<file path="src/rtl/cic_upsampler.sv">
// Zero-insertion rate expander between the CIC comb and integrator chains.
// Optional build macro CIC_UPSAMPLE_HOLD_EN: fill slots repeat the last sample instead of zero.
module cic_upsampler #(
    parameter int DATA_W = 32,
    parameter int RATE   = 8,
    parameter int PH_W   = 8
) (
    input  logic                     clk,
    input  logic                     rst,
    input  logic                     flush,
    input  logic signed [DATA_W-1:0] in_data,
    input  logic                     in_valid,
    output logic                     in_ready,
    output logic signed [DATA_W-1:0] out_data,
    output logic                     out_valid,
    output logic [PH_W-1:0]          out_phase,
    output logic                     underrun
);

    // state | meaning
    // IDLE  | no stream yet (or flushed); outputs held at zero, waiting for a sample
    // RUN   | one output per clock; phase 0 carries a popped sample, other phases fill
    typedef enum logic {IDLE, RUN} state_t;

    localparam logic [PH_W-1:0] PH_LAST = PH_W'(RATE - 1);

    state_t                   state;
    logic signed [DATA_W-1:0] fifo_mem [2];
    logic                     wr_ptr;
    logic                     rd_ptr;
    logic [1:0]               count;
    logic [PH_W-1:0]          phase;   // phase of the next slot to be emitted

    logic                     push;
    logic                     pop;
    logic                     slot_zero;
    logic [PH_W-1:0]          phase_nxt;
    logic signed [DATA_W-1:0] head;
    logic signed [DATA_W-1:0] fill;

`ifdef CIC_UPSAMPLE_HOLD_EN
    logic signed [DATA_W-1:0] last;
`endif

    always_comb begin
        in_ready  = (count != 2'd2);
        push      = in_valid && in_ready;
        // phase is always 0 while in IDLE, so one test covers both start-up and phase-0 slots
        slot_zero = (phase == '0);
        pop       = (count != 2'd0) && slot_zero;
        phase_nxt = (phase == PH_LAST) ? '0 : phase + 1'b1;
        head      = fifo_mem[rd_ptr];
`ifdef CIC_UPSAMPLE_HOLD_EN
        fill      = last;
`else
        fill      = '0;
`endif
    end

    always_ff @(posedge clk) begin
        if (rst) begin
            state     <= IDLE;
            wr_ptr    <= 1'b0;
            rd_ptr    <= 1'b0;
            count     <= 2'd0;
            phase     <= '0;
            out_data  <= '0;
            out_valid <= 1'b0;
            out_phase <= '0;
            underrun  <= 1'b0;
`ifdef CIC_UPSAMPLE_HOLD_EN
            last      <= '0;
`endif
        end else if (flush) begin
            // underrun is deliberately kept so a flush cannot hide a past starvation event
            state     <= IDLE;
            wr_ptr    <= 1'b0;
            rd_ptr    <= 1'b0;
            count     <= 2'd0;
            phase     <= '0;
            out_data  <= '0;
            out_valid <= 1'b0;
            out_phase <= '0;
`ifdef CIC_UPSAMPLE_HOLD_EN
            last      <= '0;
`endif
        end else begin
            if (push) begin
                fifo_mem[wr_ptr] <= in_data;
                wr_ptr           <= ~wr_ptr;
            end
            if (pop) begin
                rd_ptr <= ~rd_ptr;
`ifdef CIC_UPSAMPLE_HOLD_EN
                last   <= head;
`endif
            end
            count <= count + {1'b0, push} - {1'b0, pop};

            case (state)
                IDLE: begin
                    if (pop) begin
                        out_data  <= head;
                        out_valid <= 1'b1;
                        out_phase <= '0;
                        phase     <= phase_nxt;
                        state     <= RUN;
                    end
                end
                RUN: begin
                    out_phase <= phase;
                    phase     <= phase_nxt;
                    if (pop) begin
                        out_data <= head;
                    end else begin
                        out_data <= fill;
                        if (slot_zero) begin
                            underrun <= 1'b1;
                        end
                    end
                end
                default: state <= IDLE;
            endcase
        end
    end

endmodule
</file>
<file path="config.mk">
export PLATFORM = ihp-sg13g2
export DESIGN_NAME = cic_upsampler
export DESIGN_NICKNAME = d
export VERILOG_FILES = /design/src/rtl/cic_upsampler.sv
export SDC_FILE = /design/constraint.sdc
export NUM_CORES = 1
export LEC_CHECK = 0
export ABC_AREA = 1
export BUFFER_PORTS_ARGS = -buffer_cell sg13g2_buf_2
export CORE_ASPECT_RATIO = 0.5
export CORE_MARGIN = 20
export CORE_UTILIZATION = 61
export DETAILED_ROUTE_END_ITERATION = 10
export PLACE_DENSITY = 0.84
export SLEW_MARGIN = 5
export SYNTH_ARGS = -nofsm -noshare
export SYNTH_HDL_FRONTEND = slang
export SYNTH_SLANG_ARGS = --single-unit
</file>
<file path="constraint.sdc">
create_clock -name clk -period 2.3 [get_ports clk]
set_input_delay 0.345 -clock clk [delete_from_list [all_inputs] [get_ports clk]]
set_output_delay 0.345 -clock clk [all_outputs]
set_load 0.01 [all_outputs]
</file>
==> results of run 1 <==
final cells by class:
class	instances	share of cell area
clock inverters	8	0.00338
flip-flops and latches	120	0.456
repair buffers	128	0.0836
clock buffers	49	0.117
inverters	46	0.0210
multi-input cells	376	0.252
tie cells	120	0.0676
power by group:
part	internal, mW	switching (mW)
logic	0.201	0.249
registers	3.16	0.0868
clock network	2.07	0.812
sequential cells by signal (all words and copies together), names as in the netlist, named ones only:
name and flops:
state 1, phase 8, out_phase 8, wr_ptr 1
out_data 32, out_valid 1, fifo_mem 64, underrun 1
rd_ptr 1, count 2
stage by stage:
stage               hold WS, ns  area [sq um]  total power [mW]  setup slack [ns]  utilization
floorplan                 0.263         10700              3.57              1.26            -
finish                    0.145         12900              6.57             0.904        0.828
global placement          0.271         11300              3.66             0.841        0.729
CTS                       0.128         12900              6.58             0.851        0.828
global route              0.128         12900              6.77             0.721        0.828
detailed placement        0.280         11300              3.69             0.762        0.729
worst max-delay path, cell delays in order, from the launching register on:
cell      delay (ns)
dfrbpq_1        0.22
nor2_2          0.08
nand2_2         0.07
nor2_2          0.11
nand2_2         0.11
inv_4           0.04
buf_1           0.19
buf_1           0.23
nand2b_1        0.11
a21oi_1         0.10
worst paths after layout:
check / end / slack (ns) / startpoint / cells past startpoint
max: out_data[6] / 0.90 / phase[6] / 9
min: underrun / 0.14 / rst / 2
max reg2reg: out_data[6] / 0.90 / phase[6] / 9
min reg2reg: fifo_mem[0][1] / 0.28 / fifo_mem[0][1] / 2
metal layers:
metal   share of wire  global-route usage
Metal3           0.40               0.135
Metal4          0.031             0.00123
Metal5              0                   0
Metal2           0.57               0.238
cell usage after synthesis, drive strengths merged:
master and count:
nor2 23, a21oi 72, nand2 123, a22oi 7
nand3 4, tiehi 1, buf 35, o21ai 68
xnor2 3, inv 46, nand4 1, dfrbpq 120
nand2b 32, nor3 7, nor2b 36
kinds of logic (layout without fill, tap and decap cells):
kind of cell    after synthesis  after routing  share of synthesized area
compound gates              147            147                      0.138
xor+xnor                      3              3                    0.00444
buf+inv                      81            231                     0.0694
flops                       120            120                      0.599
other cells                   1            120                   0.000740
simple gates                226            226                      0.188
==> flow_summary.ini, run 1 <==
[run_status]
status = finished, violations left
violations = fanout limit

[pwr]
ir_worst_vdd_mv = 7.59
pwr_density_cell_mw_per_mm2 = 510
power.leakage_nw = 266

[die]
std_cell_rows = 23
core_sq_mm = 0.0156
start_util = 0.630
die_h_um = 130
die_w_um = 219
nWellTaps = 0
dieArea_sq_mm = 0.0284
ios = 79

[finish]
synthToLayoutAreaGrowth_pct = 31.4
seqCellArea_sq_mm = 0.00588
drive_above_1_share = 0.178
nFillCells = 583
multi_input_area_sq_mm = 0.00324
nets = 877
final_cells = 847
final_cell_mix = dfrbpq_1 (120), tiehi (120), nand2_1 (113), buf_2 (78), a21oi_1 (71)
n_antenna_cell = 0

[yosys]
netlist_instances = 578
synth_area_sq_mm = 0.00981
ys.warnings.count = 1
yosys.area.top_type = dfrbpq_1
ys_types = 24
synth.area.top_cells = dfrbpq_1 (60%), nand2_1 (8.4%), a21oi_1 (6.6%), o21ai_1 (6.3%), nor2b_1 (3.1%)
postSynthAreaPerCell_sq_um = 17.0
yosysTopAreaCellShare = 0.599
yosysSeqAreaShare = 0.599
synth_seq_cells = 120

[sta]
maxSlewHeadroom = 0.906
grt_setup_unrepaired = false
fin_tns_setup_ns = 0
clock_skew_ns = 0.00568
drv_fanout = 1
min_period_ns = 1.40
finalSetupViolCount = 0
slew_viol_final = 0
timing.final.crit_share = 0.607
fmax_mhz = 716
final_hold_viol_count = 0
worstMarginPinSlew_ns = 0.236

[clocking]
cts_made_buffers = 49
h-tree-depth = 5
cts_resized = 0
clockRootBuffer = buf_8
cts_tree = built
clkTransAtPathRegs_ns = 0.02
cts_setup_buffers = 0
clock-sinks = 120
clock_path_buffers = 3
ctsHoldBuffers = 0
clk-insertion-delay-late_ns = 0.36

[routing]
metal3WireLength_um = 7610
wl_metal4_um = 580
via_per_inst = 5.27
metal2Wirelength_um = 10800
vias = 4467
drt_first_iter_violations = 195
routed_wl_um = 18900
wl_per_cell_um = 22.4
first_pass_iters = 4
drc = 0
ant_nets = 0

[global_routing]
grt_pass1_vias = 4642
grt_overflow = 0
grt_max_degree = 17
antenna_found_initial = 0
grt.total_usage = 0.0907
grt_pass1_wl_um = 30300

[worst_setup_path]
worstPathMaxFanout = 8
cp-start-kind = register
critical_path_arrival_ns = 1.62
criticalPathCategory = register to register
crit_path_end_kind = register
cp_data_required_time_ns = 2.53

[placement]
dp.cells = 790
port_buffers = 78
hpwl_um = 13100
gp_congestion = 0.494

[min_path]
hp-class = input pin to register

[job]
maxCapViolations = 0
No activity file was read; power rests on OpenSTA's default activity.
==> inputs of run 2 (changes only) <==
--- a/config.mk
+++ b/config.mk
@@ -5,13 +5,13 @@
 export SDC_FILE = /design/constraint.sdc
 export NUM_CORES = 1
 export LEC_CHECK = 0
-export ABC_AREA = 1
+export ABC_AREA = 0
 export BUFFER_PORTS_ARGS = -buffer_cell sg13g2_buf_2
 export CORE_ASPECT_RATIO = 0.5
 export CORE_MARGIN = 20
-export CORE_UTILIZATION = 61
+export CORE_UTILIZATION = 51
 export DETAILED_ROUTE_END_ITERATION = 10
-export PLACE_DENSITY = 0.84
+export PLACE_DENSITY = 0.74
 export SLEW_MARGIN = 5
 export SYNTH_ARGS = -nofsm -noshare
 export SYNTH_HDL_FRONTEND = slang
==> constraint.sdc (replaced) <==
create_clock -name clk -period 1.2 [get_ports clk]
set_input_delay 0.18 -clock clk [delete_from_list [all_inputs] [get_ports clk]]
set_output_delay 0.18 -clock clk [all_outputs]
set_load 0.01 [all_outputs]
==> run 2 against run 1 <==
The flow still finishes with violations (fanout limit); non-clock buffer count grew 9; worst hold slack lost 0.13 ns; final cell count shrank 16%; critical path depth shrank 3; worst setup slack lost 0.84 ns; flip-flop and latch count is the same; clock skew is essentially flat; core utilization shrank 12 points; total power grew 90%; routed wire length shrank 9.5%; cell area grew 1.1%; critical endpoint is now out_valid; largest power group unchanged; highest routed layer unchanged.
==> flow_summary.ini, run 2 <==
[run_status]
status = finished, violations left
violations = fanout limit

[yosys]
netlist_instances = 430
synth.area.top_cells = dfrbpq_1 (61%), mux2_1 (18%), nand3_1 (4.0%), o21ai_1 (3.9%), nand2_1 (2.8%)
yosys.area.top_type = dfrbpq_1
ys.warnings.count = 1
synth_seq_cells = 120
yosysTopAreaCellShare = 0.606
synth_most_common_cell = dfrbpq_1
yosysSeqAreaShare = 0.606
ys_types = 30
synth_area_sq_mm = 0.00970
synth_commonest_cells = dfrbpq_1 (120), mux2_1 (96), nand3_1 (43)
postSynthAreaPerCell_sq_um = 22.6
yosys_most_used_dff = dfrbpq_1

[clocking]
cts_tree = built
clock_path_buffers = 3
cts_setup_buffers = 0
clkTransAtPathRegs_ns = 0.02
clk-insertion-delay-late_ns = 0.36
clockRootBuffer = buf_8
clock-sinks = 120
cts_made_buffers = 49
h-tree-depth = 5

[routing]
wl_per_cell_um = 24.2
first_pass_iters = 4
drc = 0
drt_first_iter_violations = 161
vias = 3694
via_per_inst = 5.20
routed_wl_um = 17200
ant_nets = 0

[finish]
final_cell_mix = dfrbpq_1 (120), tiehi (120), mux2_1 (96), buf_2 (91), nand3_1 (43)
nets = 740
n_antenna_cell = 0
drive_above_1_share = 0.224
top_register = fifo_mem
nFillCells = 808
reg_top3 = fifo_mem x64, out_data x32
synthToLayoutAreaGrowth_pct = 34.3
largest_reg_flops = 64
fin_area_sq_mm = 0.0130

[worst_setup_path]
cp_slowest_stage_delay_ns = 0.21
startpoint = phase[0]
cp_slowest_cell = dfrbpq_1
critical_path_arrival_ns = 1.37
timing.rr.start = phase[0]
path_cells = nor4_2 > nand3b_1 > buf_4 > buf_1 > nor2b_1 > a21o_1
criticalPathCategory = register to register
cp-start-kind = register
cp_data_required_time_ns = 1.44
worstPathMaxFanout = 8
crit_path_end_kind = register

[die]
die_w_um = 235
start_util = 0.528
nWellTaps = 0
std_cell_rows = 25
core_sq_mm = 0.0184
ios = 79
die_h_um = 138
dieArea_sq_mm = 0.0323

[pwr]
pwr_density_cell_mw_per_mm2 = 958
ir_worst_vdd_mv = 13.0
power.leakage_nw = 438

[placement]
gp_congestion = 0.482
hpwl_um = 12600
port_buffers = 78
place_area_sq_mm = 0.0114

[global_routing]
grt_max_degree = 17
grt.total_usage = 0.0718
use_metal4 = 0
grt_busiest_layer = Metal2
grt_pass1_wl_um = 26900
grt_util_metal2 = 0.175
global_route.usage.metal3 = 0.118
antenna_found_initial = 0
grt_pass1_vias = 4000
grt_overflow = 0

[sta]
clock_skew_ns = 0.00564
fmax_mhz = 882
maxSlewHeadroom = 0.907
min_period_ns = 1.13
drv_fanout = 1
timing.final.crit_share = 0.945
hold_ws_ns = 0.0181
worstMarginPinSlew_ns = 0.234
fin_tns_setup_ns = 0
grt_setup_unrepaired = false
slew_viol_final = 0
finalSetupViolCount = 0
final_hold_viol_count = 0

[job]
maxCapViolations = 0

[min_path]
hold_path_startpoint = in_data[13]
hp-class = input pin to register
run 2: cell count changes in the layout (fill, tap and decap cells not counted), moves of 6 or more:
cell	before	now
a21oi_1	71	6
buf_1	49	26
buf_2	78	91
buf_4	1	7
buf_8	33	39
dlygate4sd3_1	0	7
inv_1	49	17
mux2_1	0	96
nand2_1	113	37
nand2_2	10	1
nand2b_1	32	1
nand3_1	4	43
nor2b_1	34	2
o21ai_1	68	42
run 2: logic make-up after synthesis:
kind of cell    count (synthesis)  synth area share
compound gates                 53            0.0511
flops                         120             0.606
xor+xnor                        7            0.0105
mux                            96             0.180
buf+inv                        42            0.0516
simple gates                  111             0.100
other cells                     1          0.000748
run 2: cell type report:
class | instances | area (sq um) | area share
Clock buffer | 49 | 1500 | 0.115
Clock inverter | 8 | 43.5 | 0.00334
Inverter | 9 | 49.0 | 0.00376
Multi-Input combinational cell | 267 | 3310 | 0.254
Sequential cell | 120 | 5880 | 0.451
Tie cell | 120 | 871 | 0.0668
Timing Repair Buffer | 137 | 1370 | 0.105
run 2: final timing paths:
kind	slack, ns	cells past startpoint	endpoint
worst min register to register	0.29	2	out_phase[3]
worst max-delay path	0.07	6	out_valid
worst min-delay path	0.02	2	fifo_mem[0][13]
worst max register to register	0.07	6	out_valid
run 2: routing by layer:
metal | part of all wire | wire, um
Metal5 | 0 | 0
Metal4 | 0.011 | 181
Metal3 | 0.44 | 7520
Metal2 | 0.55 | 9450
run 2: critical path, delay by kind of cell, from the launching register on:
family | cells | cell delay, ns
compound gates | 1 | 0.08
buf+inv | 2 | 0.26
simple gates | 3 | 0.46
flops | 1 | 0.21
run 2: where the power goes:
part           internal [mW]  switching, mW  total (mW)
logic                  0.464          0.297       0.761
registers               6.06          0.168        6.23
clock network           3.96           1.53        5.50
run 2: stage by stage:
step / utilization / worst slack [ns] / cells / power (mW)
2_1_floorplan: - / 0.168 / 549 / 6.79
3_3_place_gp: 0.618 / 0.0609 / 646 / 6.98
3_5_place_dp: 0.618 / 0.00327 / 646 / 7.00
4_1_cts: 0.709 / 0.0521 / 710 / 12.5
5_1_grt: 0.709 / 0.00472 / 710 / 12.8
6_report: 0.709 / 0.0665 / 710 / 12.5
run 2: what timing repair did:
item | in CTS | in global routing
setup endpoints to repair | 0 | 16
gates resized for setup | 0 | 4
hold buffers | 7 | 0
hold endpoints to repair | 9 | 0
==> inputs of run 3 (changes only) <==
--- a/config.mk
+++ b/config.mk
@@ -11,7 +11,7 @@
 export CORE_MARGIN = 20
 export CORE_UTILIZATION = 51
 export DETAILED_ROUTE_END_ITERATION = 10
-export PLACE_DENSITY = 0.74
+export PLACE_DENSITY = 0.77
 export SLEW_MARGIN = 5
 export SYNTH_ARGS = -nofsm -noshare
 export SYNTH_HDL_FRONTEND = slang
==> constraint.sdc (replaced) <==
create_clock -name clk -period 1.2 [get_ports clk]
set_input_delay 0.18 -clock clk [delete_from_list [all_inputs] [get_ports clk]]
set_output_delay 0.18 -clock clk [all_outputs]
set_load 0.1 [all_outputs]
==> run 3 against run 2 <==
The flow still finishes with violations (fanout limit); clock skew down 0.00099 ns; largest power group unchanged; cell area grew 1.2%; clock-buffer cell count is the same; via count is 1.1% higher; combinational power increased by 16%; largest cell class unchanged.
==> flow_summary.ini, run 3 (synthesized netlist as in run 2, its figures left out) <==
[routing]
via_per_inst = 5.18
metal3WireLength_um = 7480
ant_nets = 0
vias = 3733
wl_per_cell_um = 24.1
wl_metal4_um = 132
drt_first_iter_violations = 173
topRoutingLayerUsed = Metal4
drc = 0
metal2Wirelength_um = 9790
routed_wl_um = 17400
first_pass_iters = 4

[finish]
top_register = fifo_mem
final_common_cell = tiehi
fin_area_sq_mm = 0.0132
drive_above_1_share = 0.227
largest_reg_flops = 64
final_cell_mix = tiehi (120), dfrbpq_1 (119), mux2_1 (96), buf_2 (95), nand3_1 (43)
nets = 751
n_antenna_cell = 0
synthToLayoutAreaGrowth_pct = 36.0
reg_top3 = fifo_mem x64, out_data x32

[clocking]
clock-sinks = 120
clock_path_buffers = 3
clkTransAtPathRegs_ns = 0.02
cts_tree = built
cts_made_buffers = 49
clk-insertion-delay-late_ns = 0.36
h-tree-depth = 5
clockRootBuffer = buf_8

[die]
core_sq_mm = 0.0184
start_util = 0.528
ios = 79
nWellTaps = 0
die_w_um = 235
std_cell_rows = 25
dieArea_sq_mm = 0.0323
die_h_um = 138

[job]
maxCapViolations = 0

[worst_setup_path]
cp-start-kind = register
timing.rr.start = phase[7]
crit_path_end_kind = register
criticalPathCategory = register to register
worstPathMaxFanout = 8
cp_data_required_time_ns = 1.44
r2r_slack_ns = 0.08
r2r_cells = 7
critical_path_arrival_ns = 1.35
rr_endpoint = out_data[15]

[global_routing]
grt_pass1_vias = 4060
grt.total_usage = 0.0732
grt_overflow = 0
grt_pass1_wl_um = 27200
antenna_found_initial = 0
grt_max_degree = 17

[sta]
fmax_mhz = 897
finalSetupViolCount = 0
worstMarginPinSlew_ns = 0.230
drv_fanout = 1
timing.final.crit_share = 0.929
final_hold_viol_count = 0
slew_viol_final = 0
maxSlewHeadroom = 0.908
grt_setup_unrepaired = true
min_period_ns = 1.12
clock_skew_ns = 0.00465

[min_path]
hp-class = input pin to register
hold_path_startpoint = in_data[15]
hold_end = fifo_mem[0][15]
min_path_cells = 2

[run_status]
violations = fanout limit
status = finished, violations left

[pwr]
power_mw = 12.6
pwr_density_cell_mw_per_mm2 = 955
ir_worst_vdd_mv = 13.4
power.leakage_nw = 433

[placement]
gp_congestion = 0.476
place_area_sq_mm = 0.0114
hpwl_um = 12800
port_buffers = 78
run 3: what timing repair did:
item | CTS | global route
hold buffers | 5 | 10
setup buffers | 0 | 1
resized for setup | 0 | 3
endpoints found under the hold margin | 7 | 13
endpoints found under the setup margin | 0 | 18
run 3: final cells by class:
class,count,area [sq um]
Clock buffer,49,1500
Clock inverter,8,43.5
Fill cell,792,5180
Inverter,9,49.0
Multi-Input combinational cell,267,3310
Sequential cell,120,5880
Tie cell,120,871
Timing Repair Buffer,148,1530
run 3: through the flow:
stage / utilization / hold WS, ns / setup WS (ns) / cells / TNS, ns
2_1_floorplan: - / 0.299 / -0.00212 / 549 / -0.0636
3_3_place_gp: 0.620 / 0.277 / 0.105 / 648 / 0
3_5_place_dp: 0.620 / 0.281 / 0.0705 / 648 / 0
4_1_cts: 0.708 / 0.00000938 / 0.0282 / 710 / 0
5_1_grt: 0.718 / 0.00109 / -0.00106 / 721 / -0.00106
6_report: 0.718 / 0.0159 / 0.0848 / 721 / 0
run 3: how the worst max path moves through the flow:
stage	startpoint	cells past startpoint	to
after global routing	phase[7]	6	out_valid
after detailed placement	phase[0]	6	out_data[9]
final	phase[7]	7	out_data[15]
after CTS	phase[0]	6	out_data[27]
after floorplan	count[0]	5	fifo_mem[0][10]
after global placement	phase[0]	7	out_data[9]
run 3: per-layer routing:
metal / vias up / global-route usage
Metal2: 1651 / 0.185
Metal4: 0 / 0
Metal5: - / 0
Metal3: 32 / 0.116
Metal1: 2050 / -
run 3: where the power goes:
| part | internal (mW) | switching, mW | total [mW] |
|---|---|---|---|
| Combinational | 0.484 | 0.395 | 0.880 |
| Sequential | 6.06 | 0.176 | 6.23 |
| Clock | 3.96 | 1.52 | 5.48 |
| Total | 10.5 | 2.09 | 12.6 |
run 3: worst max-delay path, cell delays in order, from the launching register on:
cell      delay (ns)
dfrbpq_1        0.19
nor4_2          0.19
nand3b_1        0.15
buf_2           0.11
buf_4           0.09
buf_2           0.12
nand3_1         0.07
o21ai_1         0.06
